This run uses the ASAP7 PDK with modified .lib files. The gates' delay, capacitance and power values were changed, so the results differ from those of the original ASAP7. The other PDK files (.lef, .gds, wire RC) are unchanged.

--- src/rtl/uart_pkg.sv ---
// Shared definitions for the UART receive path: FSM state encoding,
// default frame geometry and a parity helper.
package uart_pkg;

    localparam int unsigned UART_CLKS_PER_BIT = 16;
    localparam int unsigned UART_DATA_BITS    = 8;

    typedef enum logic [2:0] {
        IDLE,
        START,
        DATA,
        PARITY,
        STOP,
        WAIT_HIGH
    } rx_state_t;

    // Expected parity bit for up to 9 data bits (zero-extend narrower words).
    function automatic logic parity_bit(input logic [8:0] data, input logic odd);
        return (^data) ^ odd;
    endfunction

endpackage

--- src/rtl/uart_bit_timer.sv ---
// Free-running mod-CLKS_PER_BIT bit timer.
// A synchronous clear preloads the counter so the first tick lands
// CLKS_PER_BIT/2 cycles later (mid start bit); after that it ticks
// every CLKS_PER_BIT cycles (mid data/stop bits).
// Ports:
//   CLK    system clock
//   RST_N  asynchronous active-low reset
//   clr    restart timing from the start-bit edge
//   tick   high in the cycle the line should be sampled
module uart_bit_timer #(
    parameter int unsigned CLKS_PER_BIT = 16
) (
    input  logic CLK,
    input  logic RST_N,
    input  logic clr,
    output logic tick
);

    localparam int unsigned CW = $clog2(CLKS_PER_BIT);
    localparam int unsigned H  = CLKS_PER_BIT / 2;
    localparam logic [CW-1:0] LAST = CW'(CLKS_PER_BIT - 1);
    // Preload so that H cycles after clr the counter reads LAST.
    localparam logic [CW-1:0] LOAD = CW'(CLKS_PER_BIT - H);

    logic [CW-1:0] cnt;

    always_ff @(posedge CLK or negedge RST_N) begin
        if (!RST_N) begin
            cnt <= '0;
        end else if (clr) begin
            cnt <= LOAD;
        end else if (cnt == LAST) begin
            cnt <= '0;
        end else begin
            cnt <= cnt + 1'b1;
        end
    end

    assign tick = (cnt == LAST);

endmodule

--- src/rtl/uart_rx_frame.sv ---
// UART frame receiver: start-bit detection, mid-bit sampling, LSB-first
// deserialisation and a valid/ready output with framing/overrun pulses.
// Optional parity checking is enabled by defining UART_RX_PARITY_EN
// (adds parameter PARITY_ODD and output parity_err).
// Ports:
//   CLK, RST_N  clock, asynchronous active-low reset
//   rx_in       smoothed serial line, idle high
//   rx_data     received word, stable while rx_valid
//   rx_valid    word available, held until rx_valid & rx_ready
//   rx_ready    consumer accept
//   frame_err   pulse in the stop-sample cycle when the stop bit is 0
//   overrun     pulse in the stop-sample cycle when a good word is dropped
//   parity_err  (optional) pulse in the stop-sample cycle on parity mismatch
//   busy        high whenever the receiver is not idle
module uart_rx_frame
    import uart_pkg::*;
#(
    parameter int unsigned CLKS_PER_BIT = UART_CLKS_PER_BIT,
    parameter int unsigned DATA_BITS    = UART_DATA_BITS
`ifdef UART_RX_PARITY_EN
    ,
    parameter bit          PARITY_ODD   = 1'b0
`endif
) (
    input  logic                 CLK,
    input  logic                 RST_N,
    input  logic                 rx_in,
    output logic [DATA_BITS-1:0] rx_data,
    output logic                 rx_valid,
    input  logic                 rx_ready,
    output logic                 frame_err,
    output logic                 overrun,
`ifdef UART_RX_PARITY_EN
    output logic                 parity_err,
`endif
    output logic                 busy
);

    localparam int unsigned BW = $clog2(DATA_BITS + 1);
    localparam logic [BW-1:0] LAST_BIT = BW'(DATA_BITS - 1);
    localparam logic [BW-1:0] FULL     = BW'(DATA_BITS);

    rx_state_t            state, state_d;
    logic [DATA_BITS-1:0] shreg, shreg_d;
    logic [DATA_BITS-1:0] rx_data_d;
    logic [BW-1:0]        bit_cnt, bit_cnt_d;
    logic                 rx_valid_d;
    logic                 tick;
    logic                 timer_clr;
    logic                 accept;
    logic                 word_ok;
`ifdef UART_RX_PARITY_EN
    logic                 par_bad, par_bad_d;
`endif

    uart_bit_timer #(
        .CLKS_PER_BIT(CLKS_PER_BIT)
    ) u_timer (
        .CLK  (CLK),
        .RST_N(RST_N),
        .clr  (timer_clr),
        .tick (tick)
    );

    assign accept = rx_valid & rx_ready;
    assign busy   = (state != IDLE);
`ifdef UART_RX_PARITY_EN
    assign word_ok = ~par_bad;
`else
    assign word_ok = 1'b1;
`endif

    // State and datapath registers.
    always_ff @(posedge CLK or negedge RST_N) begin
        if (!RST_N) begin
            state    <= IDLE;
            shreg    <= '0;
            bit_cnt  <= '0;
            rx_data  <= '0;
            rx_valid <= 1'b0;
`ifdef UART_RX_PARITY_EN
            par_bad  <= 1'b0;
`endif
        end else begin
            state    <= state_d;
            shreg    <= shreg_d;
            bit_cnt  <= bit_cnt_d;
            rx_data  <= rx_data_d;
            rx_valid <= rx_valid_d;
`ifdef UART_RX_PARITY_EN
            par_bad  <= par_bad_d;
`endif
        end
    end

    // Next-state, datapath update and sample-cycle pulses.
    always_comb begin
        state_d    = state;
        shreg_d    = shreg;
        bit_cnt_d  = bit_cnt;
        rx_data_d  = rx_data;
        rx_valid_d = rx_valid;
        timer_clr  = 1'b0;
        frame_err  = 1'b0;
        overrun    = 1'b0;
`ifdef UART_RX_PARITY_EN
        par_bad_d  = par_bad;
        parity_err = 1'b0;
`endif

        if (accept) begin
            rx_valid_d = 1'b0;
        end

        case (state)
            IDLE: begin
                if (!rx_in) begin
                    state_d   = START;
                    timer_clr = 1'b1;
                end
            end
            START: begin
                if (tick) begin
                    if (rx_in) begin
                        state_d = IDLE;
                    end else begin
                        state_d   = DATA;
                        bit_cnt_d = '0;
                    end
                end
            end
            DATA: begin
                if (tick) begin
                    shreg_d = {rx_in, shreg[DATA_BITS-1:1]};
                    if (bit_cnt != FULL) begin
                        bit_cnt_d = bit_cnt + 1'b1;
                    end
                    if (bit_cnt == LAST_BIT) begin
`ifdef UART_RX_PARITY_EN
                        state_d = PARITY;
`else
                        state_d = STOP;
`endif
                    end
                end
            end
`ifdef UART_RX_PARITY_EN
            PARITY: begin
                if (tick) begin
                    par_bad_d = (rx_in != parity_bit(9'(shreg), PARITY_ODD));
                    state_d   = STOP;
                end
            end
`endif
            STOP: begin
                if (tick) begin
`ifdef UART_RX_PARITY_EN
                    parity_err = par_bad;
`endif
                    if (!rx_in) begin
                        frame_err = 1'b1;
                        state_d   = WAIT_HIGH;
                    end else begin
                        state_d = IDLE;
                        if (word_ok) begin
                            // A word accepted this same cycle frees the slot.
                            if (!rx_valid || accept) begin
                                rx_data_d  = shreg;
                                rx_valid_d = 1'b1;
                            end else begin
                                overrun = 1'b1;
                            end
                        end
                    end
                end
            end
            WAIT_HIGH: begin
                // Hold off until the line recovers so a break is not seen as starts.
                if (rx_in) begin
                    state_d = IDLE;
                end
            end
            default: begin
                state_d = IDLE;
            end
        endcase
    end

endmodule

--- config.mk ---
export PLATFORM = asap7
export DESIGN_NAME = uart_rx_frame
export DESIGN_NICKNAME = d
export VERILOG_FILES = /design/src/rtl/uart_pkg.sv /design/src/rtl/uart_bit_timer.sv /design/src/rtl/uart_rx_frame.sv
export SDC_FILE = /design/constraint.sdc
export NUM_CORES = 1
export LEC_CHECK = 0
export ABC_AREA = 1
export BC_NLDM_LIB_FILES = /design/modified/asap7sc7p5t_AO_RVT_FF_nldm_211120.lib /design/modified/asap7sc7p5t_INVBUF_RVT_FF_nldm_220122.lib /design/modified/asap7sc7p5t_OA_RVT_FF_nldm_211120.lib /design/modified/asap7sc7p5t_SIMPLE_RVT_FF_nldm_211120.lib /design/modified/asap7sc7p5t_SEQ_RVT_FF_nldm_220123.lib
export BUFFER_PORTS_ARGS = -buffer_cell BUFx3_ASAP7_75t_R
export CAP_MARGIN = 20
export CELL_PAD_IN_SITES_DETAIL_PLACEMENT = 1
export CELL_PAD_IN_SITES_GLOBAL_PLACEMENT = 1
export CORE_MARGIN = 1.2
export CORE_UTILIZATION = 44
export CORNER = BC
export DETAILED_ROUTE_END_ITERATION = 10
export GPL_ROUTABILITY_DRIVEN = 0
export GPL_TIMING_DRIVEN = 0
export PLACE_DENSITY_LB_ADDON = 0.1
export SLEW_MARGIN = 10
export SYNTH_ARGS = -nofsm -noshare
export SYNTH_HDL_FRONTEND = slang
export SYNTH_HIERARCHICAL = 1
export SYNTH_MINIMUM_KEEP_SIZE = 0
export SYNTH_SLANG_ARGS = --single-unit
--- constraint.sdc ---
# times in ps, capacitances in fF
create_clock -name CLK -period 113 [get_ports CLK]
set_input_delay 22.6 -clock CLK [delete_from_list [all_inputs] [get_ports CLK]]
set_output_delay 22.6 -clock CLK [all_outputs]
set_load 2 [all_outputs]
--- asap7_excerpts/config.mk ---
# Some lines of asap7/config.mk
# The design's config.mk overrides what is set with ?=.
export DONT_USE_CELLS          = *x1p*_ASAP7* *xp*_ASAP7*
export DONT_USE_CELLS          += SDF* ICG*
export MIN_ROUTING_LAYER       ?= M2
export MIN_CLK_ROUTING_LAYER   ?= M4
export MAX_ROUTING_LAYER       ?= M7
--- asap7_excerpts/tech.lef ---
# Some lines of asap7/lef/asap7_tech_1x_201209.lef
LAYER M1
  TYPE ROUTING ;
  DIRECTION VERTICAL ;
  PITCH 0.036 ;
  WIDTH 0.018 ;
END M1
LAYER M2
  TYPE ROUTING ;
  DIRECTION HORIZONTAL ;
  WIDTH 0.018 ;
  PITCH 0.045 0.036 ;
END M2
LAYER M3
  TYPE ROUTING ;
  DIRECTION VERTICAL ;
  PITCH 0.036 ;
  WIDTH 0.018 ;
END M3
LAYER M4
  TYPE ROUTING ;
  DIRECTION HORIZONTAL ;
  PITCH 0.048 ;
  WIDTH 0.024 ;
END M4
LAYER M5
  TYPE ROUTING ;
  DIRECTION VERTICAL ;
  PITCH 0.048 ;
  WIDTH 0.024 ;
END M5
LAYER M6
  TYPE ROUTING ;
  DIRECTION HORIZONTAL ;
  PITCH 0.064 ;
  WIDTH 0.032 ;
END M6
LAYER M7
  TYPE ROUTING ;
  DIRECTION VERTICAL ;
  PITCH 0.064 ;
  WIDTH 0.032 ;
  TYPE ROUTING ;
  DIRECTION VERTICAL ;
END M7
# Some lines of asap7/lef/asap7sc7p5t_28_R_1x_220121a.lef
SITE asap7sc7p5t
  CLASS CORE ;
  SIZE 0.054 BY 0.270 ;
END asap7sc7p5t
--- asap7_excerpts/setRC.tcl ---
# Some lines of asap7/setRC.tcl
# kohm/um and fF/um, for estimates until the routed wires are extracted.
set_layer_rc -layer M2 -resistance 4.62311E-02 -capacitance 1.84542E-01
set_layer_rc -layer M3 -resistance 3.63251E-02 -capacitance 1.53955E-01
set_layer_rc -layer M4 -resistance 2.03083E-02 -capacitance 1.89434E-01
set_layer_rc -layer M5 -resistance 1.93005E-02 -capacitance 1.71593E-01
set_layer_rc -layer M6 -resistance 1.18619E-02 -capacitance 1.76146E-01
set_layer_rc -layer M7 -resistance 1.25311E-02 -capacitance 1.47030E-01
set_wire_rc -signal -resistance 3.23151E-02 -capacitance 1.73323E-01
set_wire_rc -clock -resistance 5.13971E-02 -capacitance 1.44549E-01
--- asap7_excerpts/modified/cells.lib ---
/* modified .lib (not the original values) */
/* Excerpt of the modified library that the flow read. Cells: for some kinds of gate, the type with
   the most total area after synthesis (run 1). Some cells of the worst setup path after synthesis
   (run 1) are included. Some of that path's arcs have their delay table, with only the index points
   near the path's slews and loads. The other tables are samples, cut to their first index points.
   All files have the units and conditions of the first. Everything else is left out. */
/* /design/modified/asap7sc7p5t_AO_RVT_FF_nldm_211120.lib (modified) */
library (asap7sc7p5t_AO_RVT_FF_nldm_211120) {
  delay_model : table_lookup;
  capacitive_load_unit (1,ff);
  leakage_power_unit : "1pW";
  time_unit : "1ps";
  voltage_unit : "1V";
  nom_voltage : 0.77;
  lu_table_template (delay_template_7x7_x1) {
    variable_1 : input_net_transition;
    variable_2 : total_output_net_capacitance;
  }
  cell (AO21x1_ASAP7_75t_R) {
    area : 0.08748;
    leakage_power () {
      value : 128.764;
    }
    pin (Y) {
      direction : output;
      function : "(A1 * A2) + (B)";
      timing () {
        related_pin : "A1";
        timing_sense : positive_unate;
        timing_type : combinational;
        cell_rise (delay_template_7x7_x1) {
          index_1 ("5, 10, 20");
          index_2 ("0.72, 1.44");
          values ( \
            "11.198, 13.2638", \
            "11.9953, 14.0645", \
            "13.3155, 15.4225" \
          );
        }
      }
    }
    pin (A1) {
      direction : input;
      capacitance : 0.77501;
      rise_capacitance : 0.77501;
      fall_capacitance : 0.764496;
    }
    pin (A2) {
      direction : input;
      capacitance : 0.792716;
      rise_capacitance : 0.792716;
      fall_capacitance : 0.792501;
    }
    pin (B) {
      direction : input;
      capacitance : 0.793079;
      rise_capacitance : 0.783523;
      fall_capacitance : 0.793079;
    }
  }
}
/* /design/modified/asap7sc7p5t_INVBUF_RVT_FF_nldm_220122.lib (modified) */
library (asap7sc7p5t_INVBUF_RVT_FF_nldm_211120) {
  lu_table_template (delay_template_7x7_x1) {
    variable_1 : input_net_transition;
    variable_2 : total_output_net_capacitance;
  }
  cell (BUFx12f_ASAP7_75t_R) {
    area : 0.26244;
    leakage_power () {
      value : 1043.72;
    }
    pin (Y) {
      direction : output;
      function : "A";
    }
    pin (A) {
      direction : input;
      capacitance : 2.96599;
      rise_capacitance : 2.96599;
      fall_capacitance : 2.96048;
    }
  }
  cell (BUFx3_ASAP7_75t_R) {
    area : 0.08748;
    pin (Y) {
      direction : output;
      function : "A";
      timing () {
        related_pin : "A";
        timing_sense : positive_unate;
        timing_type : combinational;
        cell_rise (delay_template_7x7_x1) {
          index_1 ("5, 10, 20");
          index_2 ("5.76, 11.52, 23.04");
          values ( \
            "11.6413, 15.4679, 22.8714", \
            "12.7184, 16.5395, 23.944", \
            "14.684, 18.4741, 25.881" \
          );
        }
      }
    }
    pin (A) {
      direction : input;
      capacitance : 0.790605;
      rise_capacitance : 0.790437;
      fall_capacitance : 0.790605;
    }
  }
  cell (INVx1_ASAP7_75t_R) {
    area : 0.04374;
    leakage_power () {
      value : 59.0353;
    }
    pin (Y) {
      direction : output;
      function : "!A";
      timing () {
        related_pin : "A";
        timing_sense : negative_unate;
        timing_type : combinational;
        cell_fall (delay_template_7x7_x1) {
          index_1 ("10, 20");
          index_2 ("1.44, 2.88");
          values ( \
            "7.22241, 10.3464", \
            "9.24578, 13.0666" \
          );
        }
      }
    }
    pin (A) {
      direction : input;
      capacitance : 0.827296;
      rise_capacitance : 0.82725;
      fall_capacitance : 0.827296;
    }
  }
}
/* /design/modified/asap7sc7p5t_OA_RVT_FF_nldm_211120.lib (modified) */
library (asap7sc7p5t_OA_RVT_FF_nldm_211120) {
  lu_table_template (delay_template_7x7_x1) {
    variable_1 : input_net_transition;
    variable_2 : total_output_net_capacitance;
  }
  power_lut_template (power_template_7x7_x1) {
    variable_1 : input_transition_time;
    variable_2 : total_output_net_capacitance;
  }
  cell (OAI21x1_ASAP7_75t_R) {
    area : 0.11664;
    leakage_power () {
      value : 174.907;
    }
    pin (Y) {
      direction : output;
      function : "(!A1 * !A2) + (!B)";
      timing () {
        related_pin : "A1";
        timing_sense : negative_unate;
        timing_type : combinational;
        cell_rise (delay_template_7x7_x1) {
          index_1 ("5, 10, 20");
          index_2 ("0.72, 1.44");
          values ( \
            "5.9468, 7.44123", \
            "7.12103, 8.59201", \
            "9.08068, 10.9001" \
          );
        }
      }
      internal_power () {
        related_pin : "B";
        when : "(!A1 * A2)";
        rise_power (power_template_7x7_x1) {
          index_1 ("5, 10");
          index_2 ("0.72, 1.44");
          values ( \
            "0.546964, 0.55754", \
            "0.534293, 0.540675" \
          );
        }
      }
    }
    pin (A1) {
      direction : input;
      capacitance : 1.36313;
      rise_capacitance : 1.36313;
      fall_capacitance : 1.34741;
    }
    pin (A2) {
      direction : input;
      capacitance : 1.18681;
      rise_capacitance : 1.18537;
      fall_capacitance : 1.18681;
    }
    pin (B) {
      direction : input;
      capacitance : 1.51678;
      rise_capacitance : 1.5161;
      fall_capacitance : 1.51678;
    }
  }
}
/* /design/modified/asap7sc7p5t_SIMPLE_RVT_FF_nldm_211120.lib (modified) */
library (asap7sc7p5t_SIMPLE_RVT_FF_nldm_250407) {
  lu_table_template (delay_template_7x7) {
    variable_1 : input_net_transition;
    variable_2 : total_output_net_capacitance;
  }
  power_lut_template (power_template_7x7) {
    variable_1 : input_transition_time;
    variable_2 : total_output_net_capacitance;
  }
  cell (AND2x2_ASAP7_75t_R) {
    area : 0.08748;
    pin (Y) {
      direction : output;
      function : "(A * B)";
      timing () {
        related_pin : "A";
        timing_sense : positive_unate;
        timing_type : combinational;
        cell_rise (delay_template_7x7) {
          index_1 ("5, 10, 20");
          index_2 ("1.44, 2.88, 5.76");
          values ( \
            "10.2619, 12.019, 15.0501", \
            "10.9468, 12.7023, 15.7294", \
            "12.1692, 13.934, 16.97" \
          );
        }
      }
    }
    pin (A) {
      direction : input;
      capacitance : 0.588148;
      rise_capacitance : 0.588148;
      fall_capacitance : 0.576405;
    }
    pin (B) {
      direction : input;
      capacitance : 0.600091;
      rise_capacitance : 0.599185;
      fall_capacitance : 0.600091;
    }
  }
  cell (AND3x1_ASAP7_75t_R) {
    area : 0.08748;
    cell_leakage_power : 150.889;
    leakage_power () {
      value : 150.889;
    }
    pin (Y) {
      direction : output;
      function : "(A * B * C)";
    }
    pin (A) {
      direction : input;
      capacitance : 0.679455;
      rise_capacitance : 0.678519;
      fall_capacitance : 0.679455;
    }
    pin (B) {
      direction : input;
      capacitance : 0.636945;
      rise_capacitance : 0.636945;
      fall_capacitance : 0.625327;
    }
    pin (C) {
      direction : input;
      capacitance : 0.671234;
      rise_capacitance : 0.671234;
      fall_capacitance : 0.658817;
    }
  }
  cell (NAND2x1_ASAP7_75t_R) {
    area : 0.08748;
    cell_leakage_power : 174.524;
    leakage_power () {
      value : 174.524;
    }
    pin (Y) {
      direction : output;
      function : "(!A) + (!B)";
      internal_power () {
        related_pin : "B";
        rise_power (power_template_7x7) {
          index_1 ("5, 10");
          index_2 ("0.72, 1.44, 2.88");
          values ( \
            "0.3341, 0.365279, 0.393807", \
            "0.304719, 0.33177, 0.363234" \
          );
        }
      }
    }
    pin (A) {
      direction : input;
      capacitance : 1.13293;
      rise_capacitance : 1.13293;
      fall_capacitance : 1.09758;
    }
    pin (B) {
      direction : input;
      capacitance : 1.13458;
      rise_capacitance : 1.13289;
      fall_capacitance : 1.13458;
    }
  }
  cell (NAND3x1_ASAP7_75t_R) {
    area : 0.16038;
    pin (Y) {
      direction : output;
      function : "(!A) + (!B) + (!C)";
      timing () {
        related_pin : "B";
        timing_sense : negative_unate;
        timing_type : combinational;
        cell_fall (delay_template_7x7) {
          index_1 ("5, 10, 20, 40");
          index_2 ("1.44, 2.88");
          values ( \
            "5.54572, 7.55069", \
            "6.30515, 8.33476", \
            "7.31836, 9.65125", \
            "8.67384, 11.5206" \
          );
        }
      }
    }
    pin (A) {
      direction : input;
      capacitance : 1.49171;
      rise_capacitance : 1.48708;
      fall_capacitance : 1.49171;
    }
    pin (B) {
      direction : input;
      capacitance : 1.45106;
      rise_capacitance : 1.45106;
      fall_capacitance : 1.40393;
    }
    pin (C) {
      direction : input;
      capacitance : 1.40008;
      rise_capacitance : 1.40008;
      fall_capacitance : 1.3479;
    }
  }
  cell (NOR2x2_ASAP7_75t_R) {
    area : 0.1458;
    cell_leakage_power : 177.992;
    leakage_power () {
      value : 177.992;
    }
    pin (Y) {
      direction : output;
      function : "(!A * !B)";
      timing () {
        related_pin : "B";
        timing_sense : negative_unate;
        timing_type : combinational;
        cell_rise (delay_template_7x7) {
          index_1 ("10, 20, 40, 80");
          index_2 ("2.88, 5.76");
          values ( \
            "8.81315, 12.3318", \
            "11.0751, 15.2168", \
            "14.0271, 19.4488", \
            "17.9445, 25.041" \
          );
        }
      }
    }
    pin (A) {
      direction : input;
      capacitance : 2.97272;
      rise_capacitance : 2.87468;
      fall_capacitance : 2.97272;
    }
    pin (B) {
      direction : input;
      capacitance : 3.13948;
      rise_capacitance : 3.13948;
      fall_capacitance : 3.13353;
    }
  }
  cell (TIEHIx1_ASAP7_75t_R) {
    area : 0.04374;
    cell_leakage_power : 1.48754;
    leakage_power () {
      value : 1.48754;
    }
    pin (H) {
      direction : output;
      function : "1";
    }
  }
  cell (XOR2x2_ASAP7_75t_R) {
    area : 0.16038;
    cell_leakage_power : 242.889;
    leakage_power () {
      value : 242.889;
    }
    pin (Y) {
      direction : output;
      function : "(A * !B) + (!A * B)";
      timing () {
        related_pin : "A";
        timing_sense : non_unate;
        timing_type : combinational;
        cell_rise (delay_template_7x7) {
          index_1 ("5, 10, 20");
          index_2 ("1.44, 2.88, 5.76");
          values ( \
            "16.1949, 18.0074, 21.0928", \
            "17.2236, 19.039, 22.1238", \
            "19.0127, 20.8297, 23.9164" \
          );
        }
      }
    }
    pin (A) {
      direction : input;
      capacitance : 1.07549;
      rise_capacitance : 0.992217;
      fall_capacitance : 1.07549;
    }
    pin (B) {
      direction : input;
      capacitance : 1.16828;
      rise_capacitance : 1.16828;
      fall_capacitance : 1.16122;
    }
  }
}
/* /design/modified/asap7sc7p5t_SEQ_RVT_FF_nldm_220123.lib (modified) */
library (asap7sc7p5t_SEQ_RVT_FF_nldm_220123) {
  lu_table_template (delay_template_7x7) {
    variable_1 : input_net_transition;
    variable_2 : total_output_net_capacitance;
  }
  power_lut_template (passive_power_template_7x1) {
    variable_1 : input_transition_time;
  }
  cell (DFFASRHQNx1_ASAP7_75t_R) {
    area : 0.37908;
    leakage_power () {
      value : 400.409;
    }
    pin (QN) {
      direction : output;
      function : "IQN";
      timing () {
        related_pin : "CLK";
        timing_sense : non_unate;
        timing_type : rising_edge;
        cell_fall (delay_template_7x7) {
          index_1 ("5, 10");
          index_2 ("5.76, 11.52");
          values ( \
            "32.7061, 41.7169", \
            "33.5964, 42.6069" \
          );
        }
      }
    }
    pin (CLK) {
      direction : input;
      capacitance : 0.568562;
      rise_capacitance : 0.568562;
      fall_capacitance : 0.568343;
      internal_power () {
        when : "(!D * !RESETN * !SETN * !QN)";
        rise_power (passive_power_template_7x1) {
          index_1 ("5, 10");
          values ( \
            "0.31443, 0.30988" \
          );
        }
      }
    }
    pin (D) {
      direction : input;
      capacitance : 0.704475;
      rise_capacitance : 0.704475;
      fall_capacitance : 0.701177;
    }
    pin (RESETN) {
      direction : input;
      capacitance : 0.907287;
      rise_capacitance : 0.907287;
      fall_capacitance : 0.904342;
    }
    pin (SETN) {
      direction : input;
      capacitance : 1.31584;
      rise_capacitance : 1.31318;
      fall_capacitance : 1.31584;
    }
    ff (IQN,IQNN) {
      clear : "!SETN";
      clocked_on : "CLK";
      next_state : "!D";
      preset : "!RESETN";
    }
  }
}
Results with the modified .lib:
# --- The excerpt's cells in the synthesized netlist (run 1) ---
synth_cell_usage:
  columns: ["cell", "count", "total_area_um2"]
  rows:
  - ["DFFASRHQNx1", 28, 10.614]
  - ["NAND2x1", 32, 2.799]
  - ["NAND3x1", 12, 1.925]
  - ["OAI21x1", 13, 1.516]
  - ["AND3x1", 17, 1.487]
  - ["INVx1", 32, 1.400]
  - ["AND2x2", 7, 0.612]
  - ["AO21x1", 7, 0.612]
  - ["NOR2x2", 4, 0.583]
  - ["BUFx12f", 2, 0.525]
  - ["BUFx3", 2, 0.175]
  - ["XOR2x2", 1, 0.160]
  - ["TIEHIx1", 2, 0.087]
  - ["other types (15)", 27, 3.528]
  - ["total", 186, 26.025]

# --- Cell delays on the worst setup path before layout (run 1) ---
# Ideal clock, no wire load.
synth_launch:
  path_type: "register -> register"
  launch_clk_at_ps: 0.0
synth_arcs:
  columns: ["cell", "pins", "edges", "input_slew_ps", "load_cap_fF", "arc_delay_ps", "out_arrival_ps"]
  rows:
  - ["DFFASRHQNx1", "CLK -> QN", "rise -> fall", 0.0, 6.64, 33.2, 33.2]
  - ["NOR2x2", "B -> Y", "fall -> rise", 25.8, 3.30, 12.6, 45.8]
  - ["AND3x1", "A -> Y", "rise -> rise", 16.3, 0.79, 13.4, 59.2]
  - ["BUFx3", "A -> Y", "rise -> rise", 6.8, 8.90, 14.1, 73.3]
  - ["INVx1", "A -> Y", "rise -> fall", 15.0, 2.45, 10.7, 84.0]
  - ["NAND3x1", "C -> Y", "fall -> rise", 13.9, 2.12, 12.4, 96.4]
  - ["NAND3x1", "B -> Y", "rise -> fall", 16.4, 2.69, 8.9, 105.3]
  - ["OAI21x1", "A1 -> Y", "fall -> rise", 12.4, 0.59, 7.3, 112.6]
  - ["AND2x2", "A -> Y", "rise -> rise", 8.6, 0.70, 9.9, 122.5]
synth_path_end:
  arrival_time_ps: 122.5
  required_time_ps: 104.6
  setup_slack_ps: -17.9

Results with the modified .lib:
==> qor.tcl, run 1 <==
set qor(p_seq_share_pct) 22.8
set qor(comb_power_share_pct) 66.7
set qor(finalWorstPathRequiredPeriod_ps) 151.7
set qor(viasPerCell) 5.569
set qor(data_required_time_at_the_worst_endpoint_ps) 90
set qor(floorplan.die.width_um) 10.09
set qor(core_region_area_sq_um) 55.51
set qor(worstPathCellList) {NOR2x2 -> AND3x1 -> BUFx6f -> AND3x4 -> AND2x4 -> BUFx6f}
set qor(dieArea_sq_um) 101.8
set qor(power-per-cell-area_nw_per_um2) 49050
set qor(netlist-cell-type-count) 28
set qor(max-slew-margin-rel_pct) 83.05
set qor(setup-violations-final) 27
set qor(drive_gt1_share_pct) 37.20
set qor(max-cap-violations) 0
set qor(ys_seq_elements) 28
set qor(io-pin-count) 16
set qor(dp_hpwl_um) 341.4
set qor(finalMaxSlewViolations) 0
set qor(cts-buffers-inserted) 3
set qor(num_vias) 1693
set qor(arrival_ps) 129
set qor(synth_warnings) 33
set qor(run_status) {complete, but fails checks}
set qor(wire_per_inst_um) 1.566
set qor(m3_wirelength_um) 258
set qor(drt.antenna.violating_nets) 0
set qor(grt_util_all_layers_pct) 5.754
set qor(std_cell_rows) 27
set qor(grt_pass1_wl_um) 762
set qor(final_cells) 304
set qor(globalRoute.totalOverflow) 0
set qor(cts_root_buf) {BUFx2}
set qor(cts.htree.levels) 1
set qor(cts_num_sinks) 28
set qor(place_worst_setup_slack_ps) -21.86
set qor(synth_area_sq_um) 26.03
set qor(detail_route.wirelength_um) 476
set qor(first_global_vias) 1665
set qor(endpoint_kind) {output port}
set qor(cpMaxStageDelayCell) {DFFASRHQNx1}
set qor(avg_inst_size_synth_sq_um) 0.1399
set qor(numPlacedInstances) 280
set qor(yosysSeqAreaShare_pct) 40.78
set qor(insertion_delay_ps) 30
set qor(drt-initial-drc-count) 13
set qor(setup.worst_path.class) {flop to output port}
set qor(cell_internal_power_dissipation_uw) 927.4
set qor(finalNetCount) 255
set qor(start_kind) {flop}
set qor(path_common_cell) {BUFx6f}
set qor(timing.fmax_mhz) 6594
set qor(postSynthCellCount) 186
set qor(m2Wirelength_um) 190
set qor(clk_transition_reported_paths_ps) 30
set qor(largest_net_degree_at_the_start_of_global_routing) 29
set qor(dr_wl_m4_um) 17
set qor(final_critical_path_setup_slack_ps) -38.66
set qor(violations_in_the_final_reports) {negative setup slack}
set qor(finalCritPeriodShare_pct) 134.2
set qor(worst-slew-pin-transition_ps) 54.23
set qor(rsz0062_at_grt) {true}
set qor(post-route-drc-count) 0
set qor(number_of_inserted_diodes) 0
set qor(power.ir.vdd_worst_uv) 8142
set qor(initial_utilization_pct) 46.89
set qor(most-common-layout-cells) {INVx1, BUFx3, DFFASRHQNx1, TIEHIx1, NAND2x1}
set qor(area_growth_syn_to_layout_pct) 31.60
set qor(tritoncts_clock_tree) {built}
set qor(sw_frac_of_total_pct) 44.79
set qor(leakage_uw) 0.04504
set qor(clock_path_buffers) 2
set qor(critical_path.max_fanout) 3
set qor(port_buffers) 14
set qor(finClkSkew_ps) 3.936
set qor(min_path_type) {primary input to asynchronous set/reset pin}
set qor(pwr-share-clk_pct) 10.4
set qor(die_height_um) 10.09
set qor(first_pass_iters) 2
set qor(number_of_failing_hold_endpoints_at_the_final_stage) 0
set qor(p_switching_uw) 752.3
set qor(timing.critical_path.slowest_cell_delay_ps) 33
## synthesized netlist by cell type
master / n / area, sq um
AND2x2: 7 / 0.6124
BUFx2: 1 / 0.07290
AO21x1: 7 / 0.6124
AND3x4: 1 / 0.2041
TIEHIx1: 2 / 0.08748
AO21x2: 2 / 0.2041
NOR2x1: 3 / 0.2624
NAND3x1: 12 / 1.925
INVx1: 32 / 1.400
OAI21x1: 13 / 1.516
XOR2x2: 1 / 0.1604
AND3x1: 17 / 1.487
OAI22x1: 2 / 0.2916
BUFx12f: 2 / 0.5249
NAND3x2: 2 / 0.5832
OA21x2: 1 / 0.1021
DFFASRHQNx1: 28 / 10.61
INVx4: 1 / 0.08748
NAND2x2: 6 / 0.8748
AND3x2: 1 / 0.1021
AND4x1: 1 / 0.1021
INVx3: 2 / 0.1458
AND2x4: 2 / 0.2916
INVx2: 1 / 0.05832
NOR2x2: 4 / 0.5832
BUFx3: 2 / 0.1750
NAND2x1: 32 / 2.799
BUFx6f: 1 / 0.1458
## flip-flops by register name, summed over array words and instances (netlist names)
| signal | flops |
|---|---|
| shreg | 8 |
| rx_data | 8 |
| state | 3 |
| u_timer/cnt | 4 |
| bit_cnt | 4 |
| rx_valid | 1 |
## layout make-up
type	instances	area, sq um
plain buffers	6	1.137
fillers	401	21.26
inverters	36	1.866
flip-flops and latches	28	10.61
repair buffers	34	3.543
multi-input cells	114	14.00
well taps	54	1.575
clock buffers	3	0.2187
tie cells	28	1.225
clock inverters	1	0.07290
## worst max-delay path, delay by kind of cell (launching register included)
| kind | cells | cell delay (ps) |
|---|---|---|
| and+or+nand+nor | 4 | 47 |
| buffers and inverters | 2 | 18 |
| DFF | 1 | 33 |
## cell families (layout without fill, tap and decap cells)
family | after synthesis | after routing | synth area share (%)
and+or+nand+nor | 88 | 88 | 37.76
other | 2 | 28 | 0.3361
buffers and inverters | 42 | 80 | 10.03
AOI/OAI and AO/OA | 25 | 25 | 10.48
DFF | 28 | 28 | 40.78
xor gates and xnor gates | 1 | 1 | 0.6162
## path summary, 6_finish.rpt
path,end,cells after the start,startpoint,slack (ps)
hold reg to reg,rx_data[4],1,rx_data[4],25
min in group CLK,shreg[7],3,rx_in,17
setup / recovery,overrun,6,u_timer/cnt[1],-39
setup reg to reg,state[0],10,u_timer/cnt[1],-28
hold / removal,bit_cnt[3],2,RST_N,7
max in group asynchronous,shreg[3],2,RST_N,90
## timing repair
item	in CTS	in global routing
pin swaps	10	8
gates resized for setup	16	24
setup endpoints to repair	27	30
cloned	0	1
hold buffers	0	1
hold endpoints to repair	0	2
setup buffers	9	11
## power by group through the flow
stage                     logic (uW)  registers, uW  clock network (uW)
after global placement           823            429                   0
after global routing            1160            387                 187
after CTS                       1020            389                 177
after floorplan                  757            424                   0
final                           1120            384                 175
after detailed placement         840            432                   0
## layer usage
| metal | share of wire (%) | track usage (%) | vias up |
|---|---|---|---|
| M2 | 40 | 12.91 | 959 |
| M7 | 0 | 0 | - |
| M6 | 0 | 0 | 0 |
| M4 | 3.6 | 1.089 | 11 |
| M1 | - | - | 671 |
| M5 | 1.9 | 1.381 | 0 |
| M3 | 54 | 12.39 | 52 |
## through the flow
step	hold WS (ps)	area, sq um	utilization (%)	TNS [ps]	power [uW]
2_1_floorplan	12.80	27.56	-	-113.3	1180
3_3_place_gp	23.64	30.36	54.69	-237.9	1252
3_5_place_dp	24.28	30.36	54.69	-273.5	1273
4_1_cts	0.08079	32.18	57.97	-353.4	1591
5_1_grt	7.210	34.25	61.70	-598.5	1733
6_report	7.076	34.25	61.70	-500.8	1680
(Power assumes the default switching activity.)
==> run 2, diff against run 1 <==
--- a/config.mk
+++ b/config.mk
@@ -5,14 +5,13 @@
 export SDC_FILE = /design/constraint.sdc
 export NUM_CORES = 1
 export LEC_CHECK = 0
-export ABC_AREA = 1
+export ABC_AREA = 0
 export BC_NLDM_LIB_FILES = /design/modified/asap7sc7p5t_AO_RVT_FF_nldm_211120.lib /design/modified/asap7sc7p5t_INVBUF_RVT_FF_nldm_220122.lib /design/modified/asap7sc7p5t_OA_RVT_FF_nldm_211120.lib /design/modified/asap7sc7p5t_SIMPLE_RVT_FF_nldm_211120.lib /design/modified/asap7sc7p5t_SEQ_RVT_FF_nldm_220123.lib
 export BUFFER_PORTS_ARGS = -buffer_cell BUFx3_ASAP7_75t_R
-export CAP_MARGIN = 20
 export CELL_PAD_IN_SITES_DETAIL_PLACEMENT = 1
 export CELL_PAD_IN_SITES_GLOBAL_PLACEMENT = 1
 export CORE_MARGIN = 1.2
-export CORE_UTILIZATION = 44
+export CORE_UTILIZATION = 42
 export CORNER = BC
 export DETAILED_ROUTE_END_ITERATION = 10
 export GPL_ROUTABILITY_DRIVEN = 0
Results with the modified .lib:
==> run 2 against run 1 <==
The run still ends with negative setup slack unresolved. Final area decreased by 24%. Non-clock buffer count down 6. Utilization shrank 5.3 points. Setup slack got worse by 18 ps. Sequential cell count did not move. Largest cell class is now sequential cells. Maximum frequency fell by 11%. Clock skew down 0.34 ps. Register-to-register slack lost 26 ps. Critical endpoint unchanged. Critical path depth unchanged.
==> qor.tcl, run 2 <==
set qor(cts.hold.buffers_added) 0
set qor(num_vias) 1396
set qor(largest_net_degree_at_the_start_of_global_routing) 29
set qor(drive_gt1_share_pct) 39.80
set qor(numPlacedInstances) 228
set qor(drt-initial-drc-count) 38
set qor(power.ir.vdd_worst_uv) 9198
set qor(endpoint_kind) {output port}
set qor(power-per-cell-area_nw_per_um2) 36470
set qor(clk_transition_reported_paths_ps) 29
set qor(number_of_failing_hold_endpoints_at_the_final_stage) 0
set qor(sw_frac_of_total_pct) 37.77
set qor(run_status) {complete, but fails checks}
set qor(finalMaxSlewViolations) 0
set qor(ys_seq_elements) 28
set qor(totalPowerFinal_uw) 952.9
set qor(insertion_delay_ps) 29
set qor(leakage_uw) 0.03077
set qor(yosysSeqAreaShare_pct) 52.53
set qor(finalWorstPathRequiredPeriod_ps) 169.8
set qor(netlist_top_cells_area) {DFFASRHQNx1, AND2x2, OA21x2}
set qor(synth_area_sq_um) 20.21
set qor(viasPerCell) 5.675
set qor(cts_num_sinks) 28
set qor(first_pass_iters) 2
set qor(comb_power_share_pct) 41.1
set qor(first_global_vias) 1400
set qor(avg_inst_size_synth_sq_um) 0.1475
set qor(setup-violations-final) 28
set qor(number_of_inserted_diodes) 0
set qor(floorplan.die.width_um) 9.336
set qor(asr_flop_ratio_synth_pct) 100.0
set qor(port_buffers) 15
set qor(synth_warnings) 33
set qor(arrival_ps) 147
set qor(dieArea_sq_um) 87.16
set qor(synth.top_cell.area_share_pct) 52.53
set qor(finClkSkew_ps) 3.593
set qor(ys_dominant_reg_cell) {DFFASRHQNx1}
set qor(core_region_area_sq_um) 46.29
set qor(final_critical_path_setup_slack_ps) -56.78
set qor(synthXorXnorAreaFrac_pct) 0.7937
set qor(post-synth-top-area-cell) {DFFASRHQNx1}
set qor(r2r_start) {u_timer/cnt[0]}
set qor(reg2reg_depth) 8
set qor(p_switching_uw) 359.9
set qor(max-cap-violations) 0
set qor(worst-slew-pin-transition_ps) 52.60
set qor(min_path_type) {primary input to asynchronous set/reset pin}
set qor(p_seq_share_pct) 40.7
set qor(cell_internal_power_dissipation_uw) 593.0
set qor(start_kind) {flop}
set qor(violations_in_the_final_reports) {negative setup slack}
set qor(globalRoute.totalOverflow) 0
set qor(critical_path.max_fanout) 3
set qor(die_height_um) 9.336
set qor(std_cell_rows) 25
set qor(synth_comb_area_leader) {simple AND/OR/NAND/NOR gates}
set qor(postSynthCellCount) 137
set qor(reg_top3) {rx_data x8, shreg x8}
set qor(wire_per_inst_um) 1.569
set qor(max-slew-margin-rel_pct) 83.56
set qor(initial_utilization_pct) 43.65
set qor(dp_hpwl_um) 272
set qor(share_of_synthesized_cell_area_in_and_or_nand_and_nor_gates_pct) 22.37
set qor(grt_pass1_wl_um) 664
set qor(pwr-share-clk_pct) 18.2
set qor(finalCritPeriodShare_pct) 150.3
set qor(timing.fmax_mhz) 5890
set qor(area_growth_syn_to_layout_pct) 29.29
set qor(cts_root_buf) {BUFx2}
set qor(synth_common_cells) {DFFASRHQNx1, INVx1, AND2x2}
set qor(most-common-layout-cells) {DFFASRHQNx1, TIEHIx1, BUFx3, INVx1, AND2x2}
set qor(crit_path_launch) {u_timer/cnt[0]}
set qor(final_cells) 246
set qor(finalNetCount) 201
set qor(synth-compound-area-share_pct) 16.81
set qor(grt_util_all_layers_pct) 5.940
set qor(io-pin-count) 16
set qor(post-route-drc-count) 0
set qor(cts-buffers-inserted) 3
set qor(cts.htree.levels) 1
set qor(rsz0062_at_grt) {true}
set qor(clock_path_buffers) 2
set qor(detail_route.wirelength_um) 386
set qor(synthAdderAreaFrac_pct) 0
set qor(drt.antenna.violating_nets) 0
set qor(tritoncts_clock_tree) {built}
set qor(setup.worst_path.class) {flop to output port}
set qor(yosys.cell_count.top_type) {DFFASRHQNx1}
set qor(data_required_time_at_the_worst_endpoint_ps) 90
set qor(netlist-cell-type-count) 29
==> run 2: worst paths after layout <==
path	endpoint	slack, ps
worst min register to register	shreg[0]	27
min in group CLK	shreg[7]	7
worst max register to register	bit_cnt[0]	-54
worst max-delay path	overrun	-57
worst min-delay path	rx_data[0]	0.5
max in group asynchronous	shreg[1]	100
==> run 2: timing repair <==
action,in CTS,in global routing
endpoints found under the setup margin,27,28
gates resized for setup,9,0
gates cloned,2,0
pin swaps,5,3
setup buffers,11,1
==> run 2: logic make-up (layout without fill, tap and decap cells) <==
family / after synthesis / after routing
flops: 28 / 28
buf+inv: 26 / 59
simple gates: 48 / 48
other cells: 2 / 28
xor+xnor: 1 / 1
compound gates: 32 / 32
==> run 2: area by class of cell <==
class | count | area, sq um
buffer | 5 | 0.7727
timing repair buffer | 29 | 2.712
clock buffer | 3 | 0.2187
tap | 50 | 1.458
tie | 28 | 1.225
multi-input combinational | 81 | 8.077
clock inverter | 1 | 0.07290
fill | 356 | 20.16
inverter | 21 | 0.9769
sequential | 28 | 10.61
==> run 2: worst max-delay path, stage by stage, from the launching register on <==
cell and delay [ps]:
DFFASRHQNx1 29, OR3x2 31, NOR2x2 9, AND3x1 14
AND3x1 14, AND2x2 10, BUFx3 9
==> run 2: per-layer routing <==
metal	wire length, um	vias up	global-route usage [%]
M1	-	538	-
M2	141	786	12.43
M3	211	59	13.30
M4	21	13	1.072
M5	11	0	1.795
M6	0	0	0
M7	0	-	0
==> run 2: power by group through the flow <==
| stage | Sequential (uW) | Combinational (uW) | Clock [uW] |
|---|---|---|---|
| floorplan | 399 | 268 | 0 |
| detailed placement | 407 | 304 | 0 |
| finish | 388 | 392 | 173 |
| global placement | 404 | 297 | 0 |
| global route | 393 | 409 | 186 |
| CTS | 389 | 379 | 175 |
==> run 2: stage by stage <==
step | worst slack [ps] | area, sq um | utilization (%) | setup TNS, ps | hold WS, ps
6_report | -56.78 | 26.13 | 56.44 | -1090 | 0.4941
5_1_grt | -62.85 | 26.13 | 56.44 | -1232 | 1.695
4_1_cts | -58.35 | 26.04 | 56.25 | -1123 | 2.166
3_5_place_dp | -68.90 | 24.20 | 52.28 | -1298 | 26.09
3_3_place_gp | -65.86 | 24.20 | 52.28 | -1222 | 25.58
2_1_floorplan | -56.06 | 21.43 | - | -980.1 | 12.80
